**src/rtl/piso_serializer.sv**
```systemverilog
// Parallel-in, serial-out shifter with valid/ready handshakes on both sides.
// One word is loaded from IDLE, then shifted out one bit per downstream transfer.
module piso_serializer #(
   parameter int WIDTH     = 32,
   parameter bit MSB_FIRST = 1'b1
) (
   input  logic             clk,
   input  logic             rst,
   input  logic             in_valid,
   input  logic [WIDTH-1:0] din,
   output logic             in_ready,
   output logic             s_valid,
   output logic             s_data,
   output logic             s_last,
   input  logic             s_ready,
   output logic [7:0]       word_cnt
);

   localparam int CW = $clog2(WIDTH);
   localparam logic [CW-1:0] LAST_IDX = CW'(WIDTH - 1);

   typedef enum logic {
      IDLE  = 1'b0,
      SHIFT = 1'b1
   } state_t;

   state_t           r_state;
   logic [WIDTH-1:0] r_sreg;
   logic [CW-1:0]    r_bit_cnt;
   logic [7:0]       r_word_cnt;
   logic             r_in_ready;

   logic             w_in_shift;
   logic             w_last;
   logic             w_out_bit;
   logic [WIDTH-1:0] w_shifted;

   // The output end of the register depends on bit order; zeros enter from the far end.
   generate
      if (MSB_FIRST) begin : g_msb
         assign w_out_bit = r_sreg[WIDTH-1];
         assign w_shifted = {r_sreg[WIDTH-2:0], 1'b0};
      end else begin : g_lsb
         assign w_out_bit = r_sreg[0];
         assign w_shifted = {1'b0, r_sreg[WIDTH-1:1]};
      end
   endgenerate

   assign w_in_shift = (r_state == SHIFT);
   assign w_last     = w_in_shift && (r_bit_cnt == LAST_IDX);

   assign in_ready = r_in_ready;
   assign s_valid  = w_in_shift;
   assign s_data   = w_out_bit;
   assign s_last   = w_last;
   assign word_cnt = r_word_cnt;

   // in_ready is its own register so it stays low while reset is held and rises on the first edge after.
   always_ff @(posedge clk or negedge rst) begin
      if (!rst) begin
         r_state    <= IDLE;
         r_sreg     <= '0;
         r_bit_cnt  <= '0;
         r_word_cnt <= 8'd0;
         r_in_ready <= 1'b0;
      end else begin
         case (r_state)
            IDLE: begin
               r_in_ready <= 1'b1;
               if (r_in_ready && in_valid) begin
                  r_sreg     <= din;
                  r_bit_cnt  <= '0;
                  r_in_ready <= 1'b0;
                  r_state    <= SHIFT;
               end
            end
            SHIFT: begin
               if (s_ready) begin
                  if (w_last) begin
                     r_sreg     <= '0;
                     r_bit_cnt  <= '0;
                     r_word_cnt <= r_word_cnt + 8'd1;
                     r_in_ready <= 1'b1;
                     r_state    <= IDLE;
                  end else begin
                     r_sreg    <= w_shifted;
                     r_bit_cnt <= r_bit_cnt + CW'(1);
                  end
               end
            end
            default: r_state <= IDLE;
         endcase
      end
   end

endmodule

```
**config.mk**
```make
export PLATFORM = ihp-sg13g2
export DESIGN_NAME = piso_serializer
export DESIGN_NICKNAME = d
export VERILOG_FILES = /design/src/rtl/piso_serializer.sv
export SDC_FILE = /design/constraint.sdc
export NUM_CORES = 1
export LEC_CHECK = 0
export BUFFER_PORTS_ARGS = -buffer_cell sg13g2_buf_2
export CAP_MARGIN = 20
export CORE_MARGIN = 20
export CORE_UTILIZATION = 55
export CTS_CLUSTER_SIZE = 4
export DETAILED_ROUTE_END_ITERATION = 8
export GPL_TIMING_DRIVEN = 0
export HOLD_SLACK_MARGIN = 0.06
export PLACE_DENSITY = 0.84
export SYNTH_ARGS = -nofsm -noshare
export SYNTH_HDL_FRONTEND = slang
export SYNTH_SLANG_ARGS = --single-unit
```
**constraint.sdc**
```tcl
create_clock -name clk -period 1.4 [get_ports clk]
set_clock_uncertainty 0.2 [all_clocks]
set_input_delay 0.28 -clock clk [delete_from_list [all_inputs] [get_ports clk]]
set_output_delay 0.28 -clock clk [all_outputs]
set_load 0.1 [all_outputs]
```
==> flow_summary_export.csv, run 1 <==
group,metric,value,unit
timing,post-route-period-util,101,%
critical_path,crit_family,"simple AND/OR/NAND/NOR gates",
clock_tree,cts_buffers,9,
status,violations,"setup timing",
die,io_pins,48,
routing,routed_wl,8350,um
die,start_util,57.5,%
power,combPwrFrac,30.9,%
power,switching_power,0.00136,W
critical_path,critPathMaxFanout,4,
cells_and_area,nFillCells,329,
cells_and_area,most-common-layout-cells,"buf_2, dfrbpq_1, buf_1",
die,nWellTaps,0,
cells_and_area,area_delta_synth_final,23.8,%
place,place_area,0.00470,sq mm
timing,period_needed,1420,ps
place,place.gp.congestion,0.500,
die,fp.coreArea,0.00715,sq mm
critical_path,startpoint_type,"flop",
min_path,worstHoldStart,"din[24]",
routing,dr.first_iter.drc_count,101,
routing,post_drt_via_cell_ratio,6.06,
clock_tree,cts.path.max_buffers,2,
routing,ant_nets,0,
timing,hold_viol,0,
timing,drv_fanout,0,
yosys,synth_seq_cells,47,
clock_tree,clk_latency,230,ps
yosys,syn_inst,244,
power,ir_drop,8.58,mV
cells_and_area,final_cell_area,0.00508,sq mm
routing,num_vias,2074,
routing,dr_wl_metal3,3530,um
cells_and_area,layout_commonest_cell,"buf_2",
global_routing,antenna_found_initial,0,
critical_path,rr_worst_depth,9,
power,power_density,940,mW/mm^2
yosys,synth_area,0.00411,sq mm
routing,drtPass1Iterations,4,
timing,final.setup.worst_slack,-19.8,ps
critical_path,worstPathArrival,940,ps
routing,drc,0,
cells_and_area,layout-drive-gt1-share,26.0,%
clock_tree,tritoncts,"done",
global_routing,grt_usage,7.26,%
critical_path,end_kind,"output port",
power,power,0.00478,W
min_path,hold_path_depth,3,
critical_path,critPathMaxStageDelay,190,ps
min_path,hp-class,"in2reg",
power,switching_share,28.4,%
critical_path,r2r-end,"r_sreg[18]",
timing,setup_tns,-19.8,ps
die,dieArea,0.0160,sq mm
min_path,holdPathEnd,"r_sreg[24]",
status,status,"finished, violations left",
place,hpwlAfterDp,6130,um
die,die_h,126,um
timing,maxSlewViolCount,0,
global_routing,grt_max_degree,11,
timing,rsz0062_at_grt,"yes",
routing,wl_metal2,4460,um
timing,tightest_slew,237,ps
clock_tree,clkTransAtPathRegs,50,ps
critical_path,reg2reg_setup_slack,50,ps
critical_path,crit_chain,"and4_1, buf_8, nand2_2, nor2_2, buf_8",
critical_path,cp_common_cell,"buf_8",
critical_path,crit_path_top_delay_cell,"dfrbpq_2",
critical_path,cp.required,920,ps
clock_tree,clockRootBuffer,"buf_4",
timing,setup_viol,1,
critical_path,path_class,"reg2out",
yosys,yosys_warnings,1,
routing,wl_per_cell,24.4,um
global_routing,grt_pass1_wl,12900,um
yosys,yosysSeqAreaShare,56.1,%
critical_path,worstReg2RegStart,"s_valid",
yosys,syn-num-nets,280,
job,maxCapViolations,0,
routing,dr_wl_metal4,359,um
global_routing,grt_pass1_vias,2080,
yosys,syn_area_per_cell,16.8,sq um
timing,fmax,0.704,GHz
clock_tree,htree_levels,3,
place,numPortBuffers,47,
critical_path,crit_buf_inv,2,
yosys,synth.distinct_cells,20,
die,rows,22,
power,leakagePower,167,nW
die,die_x,126,um
timing,slew_headroom,90.5,%
cells_and_area,insertedDiodeCount,0,
cells_and_area,finalNetCount,373,
clock_tree,clock-sinks,47,
global_routing,grt_overflow_total,0,
power,seq_power_share,56.9,%
power,pwr-share-clk,12.2,%
cells_and_area,final_core_util,71.1,%
power,intPower,0.00342,W
-- synth_stat cells --
cell | number | area [sq um]
inv_1 | 34 | 185
nor2_1 | 2 | 14.5
xor2_1 | 2 | 29.0
nand3_1 | 13 | 118
dfrbpq_1 | 47 | 2300
nand3b_1 | 3 | 38.1
buf_8 | 4 | 94.3
o21ai_1 | 28 | 254
nand2_1 | 34 | 247
nand4_1 | 4 | 43.5
and4_1 | 4 | 58.1
buf_2 | 7 | 63.5
nand2_2 | 1 | 10.9
buf_1 | 7 | 50.8
a22oi_1 | 31 | 336
a21oi_1 | 6 | 54.4
and2_1 | 7 | 63.5
nor4_1 | 1 | 10.9
a21oi_2 | 1 | 14.5
xnor2_1 | 8 | 116
-- worst reg2reg max path: cells and delay by family (launching register included) --
| family | cells | stage delay, ps |
|---|---|---|
| DFF | 1 | 200 |
| AOI/OAI and AO/OA | 1 | 90 |
| buffers and inverters | 6 | 520 |
| and+or+nand+nor | 2 | 200 |
-- sequential cells by signal, summed over array words and instances, names as in the netlist --
| register | flops |
|---|---|
| r_sreg | 32 |
| in_ready | 1 |
| r_bit_cnt | 5 |
| s_valid | 1 |
| word_cnt | 8 |
-- routing by layer --
metal	vias to the layer above	GRT usage (%)	share of wire, %
Metal5	-	0	0
Metal1	1056	-	-
Metal3	68	10.7	42
Metal4	0	0	4.3
Metal2	950	19.4	53
-- worst max-delay path by stage --
stage            endpoint  cells after the start  slack (ps)    startpoint
3_5_place_dp   r_sreg[21]                     10        -260      in_valid
5_1_grt            s_last                      5         -80  r_bit_cnt[3]
6_report           s_last                      5         -20  r_bit_cnt[3]
4_1_cts            s_last                      5         -40  r_bit_cnt[0]
2_1_floorplan      s_last                      4           2  r_bit_cnt[0]
3_3_place_gp       s_last                      5         -40  r_bit_cnt[0]
-- cell families (layout without fill, tap and decap cells) --
group,after synthesis,after routing,share of synthesized area (%)
compound gates,66,66,16.1
xor+xnor,10,10,3.54
buf+inv,52,150,9.59
flops,47,47,56.1
simple gates,69,69,14.7
-- power groups by stage --
stage	sequential (W)	combinational, W	clock, W
floorplan	0.00290	0.000794	0
global placement	0.00274	0.00122	0
detailed placement	0.00277	0.00131	0
finish	0.00272	0.00148	0.000584
CTS	0.00272	0.00143	0.000589
global route	0.00276	0.00162	0.000638
-- layout make-up --
type	count	area (sq um)	share of cell area [%]
clock buffer	15	174	3.43
timing repair buffer	83	766	15.1
sequential	47	2320	45.6
clock inverter	1	5.44	0.107
multi-input combinational	145	1410	27.8
buffer	17	220	4.32
inverter	34	185	3.64
-- timing repair --
item                       in CTS  in global routing
pin swaps                       4                  4
resized for setup              14                  9
setup endpoints to repair      23                 25
hold endpoints to repair        1                  1
setup buffers                   8                  4
hold buffers                    1                  1
-- through the flow --
step / instances / setup slack, ps / hold slack, ps
after CTS: 337 / -35.5 / 60.5
after global placement: 291 / -40.8 / 69.5
after floorplan: 244 / 1.97 / 63.4
after detailed placement: 312 / -259 / 74.1
final: 342 / -19.8 / 66.9
after global routing: 342 / -82.7 / 64.3
No activity file was read; power rests on OpenSTA's default activity.
==> inputs of run 2 (changes only) <==
CORE_UTILIZATION = 38   (was 55)
CTS_CLUSTER_DIAMETER = 40   (was unset)
PLACE_DENSITY = 0.65   (was 0.84)
==> run 2 against run 1 <==
The flow still finishes with violations (setup timing). Final area grew 0.96%. Routed wire length grew 3.6%. Final cell count grew 0.88%. First-iteration DRC count grew 17%. Sequential power is essentially flat. Clock power grew 3%. Fmax grew 1.1%. Sequential cell count is the same. Register-to-register slack gained 20 ps. Global-route usage shrank 1.3 points. Worst setup slack gained 15 ps. Largest cell class unchanged.
==> flow_summary_export.csv, run 2 (synthesis results as in run 1) <==
group,metric,value,unit
status,status,"finished, violations left",
status,violations,"setup timing",
cells_and_area,largest_reg_flops,32,
routing,routed_wl,8650,um
global_routing,grt_overflow_total,0,
critical_path,crit_family,"simple AND/OR/NAND/NOR gates",
routing,ant_nets,0,
cells_and_area,layout_commonest_cell,"buf_2",
timing,rsz0062_at_grt,"yes",
critical_path,crit_chain,"and4_1, nand2_2, nor2_2, buf_8",
cells_and_area,seqCellArea,0.00232,sq mm
cells_and_area,final_core_util,50.4,%
critical_path,startpoint_type,"flop",
critical_path,cp.required,920,ps
critical_path,critPathMaxFanout,2,
routing,wl_per_cell,25.1,um
place,hpwlAfterDp,6330,um
cells_and_area,most-common-layout-cells,"buf_2, buf_1, dfrbpq_1",
timing,final.setup.worst_slack,-5.01,ps
place,numPortBuffers,47,
global_routing,antenna_found_initial,0,
die,io_pins,48,
timing,drv_fanout,0,
clock_tree,clock-sinks,47,
die,dieArea,0.0207,sq mm
timing,hold_viol,0,
critical_path,critPathMaxStageDelay,200,ps
global_routing,grt_usage,5.95,%
timing,post-route-period-util,100,%
die,fp.coreArea,0.0102,sq mm
timing,maxSlewViolCount,0,
die,start_util,40.3,%
cells_and_area,multi_input_comb_area,0.00141,sq mm
critical_path,worstPathArrival,930,ps
global_routing,grt_pass1_wl,13400,um
timing,tightest_slew,246,ps
cells_and_area,layout-drive-gt1-share,24.9,%
clock_tree,htree_levels,3,
cells_and_area,nFillCells,621,
job,maxCapViolations,0,
clock_tree,cts_buffers,9,
routing,drc,0,
die,nWellTaps,0,
critical_path,end_kind,"output port",
routing,post_drt_via_cell_ratio,5.88,
global_routing,grt_pass1_vias,2142,
place,post-place-ws,-288,ps
clock_tree,clkTransAtPathRegs,50,ps
routing,drtPass1Iterations,4,
timing,fmax,0.712,GHz
timing,slew_headroom,90.2,%
cells_and_area,regMostFlops,"r_sreg",
critical_path,crit_buf_inv,1,
power,ir_drop,23.4,mV
global_routing,grt_max_degree,9,
routing,dr.first_iter.drc_count,118,
clock_tree,clockRootBuffer,"buf_4",
die,die_h,144,um
critical_path,path_class,"reg2out",
critical_path,crit_path_top_delay_cell,"dfrbpq_2",
power,power_density,935,mW/mm^2
cells_and_area,insertedDiodeCount,0,
clock_tree,tritoncts,"done",
cells_and_area,area_delta_synth_final,25.0,%
cells_and_area,finalNetCount,376,
cells_and_area,final_cells,345,
routing,num_vias,2027,
die,die_x,144,um
clock_tree,clk_latency,230,ps
place,dp.cells,312,
timing,setup_viol,1,
power,leakagePower,343,nW
die,rows,26,
timing,period_needed,1410,ps
min_path,hp-class,"in2reg",
place,place.gp.congestion,0.497,
clock_tree,cts.path.max_buffers,2,
==> run 2: cell types whose count changed in the layout (fill, tap and decap cells not counted) <==
| cell | delta |
|---|---|
| buf_1 | +3 |
| buf_2 | -4 |
| buf_4 | +1 |
| dlygate4sd3_1 | +3 |
==> run 2: final timing paths <==
check                                  start           to  slack [ps]  cells past startpoint
worst max-delay path            r_bit_cnt[3]       s_last          -5                      4
worst min-delay path                 din[20]   r_sreg[20]          80                      3
worst max register to register  r_bit_cnt[3]   r_sreg[23]          70                      8
worst min register to register   word_cnt[7]  word_cnt[7]          80                      1
max in group asynchronous                rst   r_sreg[15]         270                      4
min in group asynchronous                rst    r_sreg[5]         320                      3
==> run 2: timing repair <==
item                                   4_1_cts  5_1_grt
hold buffers                                 5        0
gates resized for setup                     16        8
endpoints found under the hold margin        5        0
setup endpoints to repair                   22       27
setup buffers                               12        3
pin swaps                                    3        7
==> run 2: report_power, final <==
part           internal [W]  switching, W  total, W
Clock              0.000287      0.000313  0.000600
Combinational      0.000602      0.000875   0.00148
Sequential          0.00255      0.000174   0.00272
==> run 2: metal layers <==
metal | wire, um | global-route usage (%) | part of all wire, %
Metal2 | 4630 | 15.0 | 54
Metal4 | 107 | 0 | 1.2
Metal3 | 3920 | 9.42 | 45
Metal5 | 0 | 0 | 0
==> run 2: metrics by stage <==
| stage | TNS [ps] | power [W] | cell area, sq um | hold WS, ps |
|---|---|---|---|---|
| floorplan | 0 | 0.00369 | 4120 | 63.4 |
| global placement | -52.3 | 0.00399 | 4550 | 68.9 |
| detailed placement | -3160 | 0.00408 | 4700 | 76.0 |
| CTS | -44.8 | 0.00477 | 5110 | 63.9 |
| global route | -47.0 | 0.00503 | 5130 | 60.4 |
| finish | -5.01 | 0.00480 | 5130 | 75.4 |
==> run 2: worst reg2reg max path, stage delays in order, from the launching register on <==
cell and delay, ps:
dfrbpq_2 200, and4_1 120, buf_1 80, buf_2 100, a21oi_2 110, buf_2 120, buf_4 120, nand2_1 80
a22oi_1 70
==> run 2: final cells by class <==
class | instances | area share (%)
Sequential cell | 47 | 45.2
Multi-Input combinational cell | 145 | 27.5
Timing Repair Buffer | 87 | 16.4
Buffer | 16 | 3.71
Inverter | 34 | 3.61
Clock buffer | 15 | 3.39
Clock inverter | 1 | 0.106
==> inputs of run 3 (changes only) <==
--- a/config.mk
+++ b/config.mk
@@ -7,2 +7,3 @@
 export LEC_CHECK = 0
+export ABC_AREA = 1
 export BUFFER_PORTS_ARGS = -buffer_cell sg13g2_buf_2
@@ -16,3 +17,3 @@
 export HOLD_SLACK_MARGIN = 0.06
-export PLACE_DENSITY = 0.65
+export PLACE_DENSITY = 0.66
 export SYNTH_ARGS = -nofsm -noshare
==> constraint.sdc (replaced) <==
create_clock -name clk -period 1.4 [get_ports clk]
set_clock_uncertainty 0.2 [all_clocks]
set_input_delay 0.35 -clock clk [delete_from_list [all_inputs] [get_ports clk]]
set_output_delay 0.35 -clock clk [all_outputs]
set_load 0.1 [all_outputs]
==> run 3 against run 2 <==
The flow still finishes with violations (setup timing). Worst setup slack worse by 34 ps. Global-route usage fell by 0.22 points. Sequential cell count did not move. Synthesized area is 2.7% lower. Utilization is 1.2 points lower. Count of clock-buffer cells in the layout fell by 1. Sequential power about the same. Register-to-register slack better by 20 ps. Die area is 2.0% lower. Clock power fell by 3%.
==> flow_summary_export.csv, run 3 <==
group,metric,value,unit
clock_tree,cts_buffers,9,
routing,drtPass1Iterations,5,
routing,dr.first_iter.drc_count,106,
cells_and_area,layout-drive-gt1-share,28.2,%
global_routing,antenna_found_initial,0,
routing,wl_per_cell,24.2,um
yosys,syn_inst,247,
cells_and_area,area_delta_synth_final,23.8,%
routing,dr_wl_metal3,3710,um
critical_path,crit_buf_inv,1,
routing,top_layer_used,"Metal4",
cells_and_area,largest_reg_flops,32,
clock_tree,tritoncts,"done",
cells_and_area,layout_commonest_cell,"buf_2",
yosys,synthFlopType,"dfrbpq_1",
timing,maxSlewViolCount,0,
die,start_util,39.7,%
clock_tree,clkTransAtPathRegs,50,ps
clock_tree,clock-sinks,47,
clock_tree,htree_levels,3,
global_routing,grt_pass1_vias,2095,
die,rows,26,
routing,ant_nets,0,
die,nWellTaps,0,
status,violations,"setup timing",
timing,setup_viol,1,
yosys,synth_area,0.00399,sq mm
place,numPortBuffers,47,
critical_path,crit_path_top_delay_cell,"dfrbpq_2",
timing,final.setup.worst_slack,-39.3,ps
critical_path,startpoint_type,"flop",
critical_path,worstPathArrival,890,ps
critical_path,end_kind,"output port",
clock_tree,clockRootBuffer,"buf_4",
die,dieArea,0.0203,sq mm
global_routing,grt_overflow_total,0,
yosys,yosys-top-cells-count,"dfrbpq_1, nand2_1, inv_1, a22oi_1, o21ai_1",
critical_path,cp_common_cell,"nor2_2",
timing,rsz0062_at_grt,"yes",
die,fp.coreArea,0.0100,sq mm
global_routing,grt_usage,5.73,%
die,io_pins,48,
timing,drv_fanout,0,
timing,tightest_slew,247,ps
timing,fmax,0.695,GHz
power,leakagePower,343,nW
yosys,yosys_warnings,1,
yosys,synth_seq_cells,47,
power,ir_drop,7.11,mV
timing,hold_viol,0,
cells_and_area,insertedDiodeCount,0,
place,hpwlAfterDp,6230,um
yosys,synthMostInstantiatedCell,"dfrbpq_1",
timing,slew_headroom,90.2,%
global_routing,grt_max_degree,9,
cells_and_area,most-common-layout-cells,"buf_2, dfrbpq_1, nand2_1",
yosys,synth.top_cell.area_share,57.7,%
yosys,yosys.area.top_type,"dfrbpq_1",
job,maxCapViolations,0,
place,place.gp.congestion,0.496,
critical_path,crit_family,"simple AND/OR/NAND/NOR gates",
critical_path,critPathMaxFanout,2,
critical_path,crit_chain,"nand2_2, nor2_2, nand3_1, nor2_2, buf_8",
yosys,synthTopCellsByArea,"dfrbpq_1, a22oi_1, nand2_1, o21ai_1, inv_1",
power,power_density,957,mW/mm^2
cells_and_area,finalNetCount,373,
critical_path,critPathMaxStageDelay,200,ps
power,power,0.00473,W
min_path,hp-class,"reg2reg",
yosys,yosysSeqAreaShare,57.7,%
critical_path,cp.required,850,ps
routing,routed_wl,8250,um
place,post-place-ws,-286,ps
yosys,syn-num-nets,283,
critical_path,path_class,"reg2out",
cells_and_area,regMostFlops,"r_sreg",
routing,dr_wl_metal4,98,um
routing,wl_metal2,4440,um
die,die_x,143,um
status,status,"finished, violations left",
die,die_h,143,um
timing,period_needed,1440,ps
yosys,synth.distinct_cells,24,
routing,drc,0,
clock_tree,clk_latency,230,ps
global_routing,grt_pass1_wl,12800,um
routing,num_vias,1980,
timing,post-route-period-util,103,%
clock_tree,ctsHoldBuffers,0,
clock_tree,cts.path.max_buffers,2,
routing,post_drt_via_cell_ratio,5.81,
yosys,syn_area_per_cell,16.2,sq um
[run 3: metal layers]
layer | vias up | track usage, %
Metal1 | 1045 | -
Metal5 | - | 0
Metal4 | 0 | 0.0466
Metal3 | 25 | 9.05
Metal2 | 910 | 14.5
[run 3: cell families after synthesis]
group / count (synthesis) / synth area share (%)
AOI/OAI and AO/OA: 75 / 18.6
xor gates and xnor gates: 4 / 1.45
DFF: 47 / 57.7
and+or+nand+nor: 67 / 13.5
buffers and inverters: 54 / 8.77
[run 3: final timing paths]
path	cells after the start	startpoint	slack, ps	endpoint
max in group asynchronous	3	rst	380	r_sreg[29]
max	5	r_bit_cnt[0]	-40	s_last
min reg2reg	2	r_sreg[29]	90	r_sreg[30]
max reg2reg	8	r_bit_cnt[0]	90	r_sreg[20]
min	2	r_sreg[29]	90	r_sreg[30]
min in group asynchronous	2	rst	320	word_cnt[1]
[run 3: cell type report]
cell class / count / area (sq um)
Clock inverter: 1 / 5.44
Fill cell: 611 / 5110
Timing Repair Buffer: 79 / 728
Buffer: 13 / 122
Sequential cell: 47 / 2310
Multi-Input combinational cell: 146 / 1370
Inverter: 41 / 236
Clock buffer: 14 / 167
[run 3: timing repair]
| action | CTS | global route |
|---|---|---|
| resized for setup | 12 | 19 |
| pin swaps | 3 | 9 |
| setup buffers | 8 | 6 |
| setup endpoints to repair | 28 | 32 |
[run 3: per-stage QoR]
stage / hold slack [ps] / TNS (ps) / util (%) / std cells / cell area [sq um]
floorplan: 67.7 / 0 / - / 247 / 4000
global placement: 76.1 / -435 / 44.1 / 294 / 4430
detailed placement: 80.7 / -7350 / 45.6 / 315 / 4580
CTS: 93.0 / -83.1 / 48.2 / 338 / 4850
global route: 96.9 / -172 / 49.2 / 341 / 4940
finish: 90.1 / -39.3 / 49.2 / 341 / 4940
[run 3: report_power, final]
part           switching [W]  internal, W  total, W
Sequential          0.000193      0.00252   0.00271
Combinational       0.000913     0.000524   0.00144
Clock               0.000304     0.000279  0.000583
Total                0.00141      0.00332   0.00473
[run 3: worst min-delay path: cells and delay by family (launching register included)]
kind / cells / cell delay (ps)
DFF: 1 / 180
and+or+nand+nor: 1 / 40
AOI/OAI and AO/OA: 1 / 40
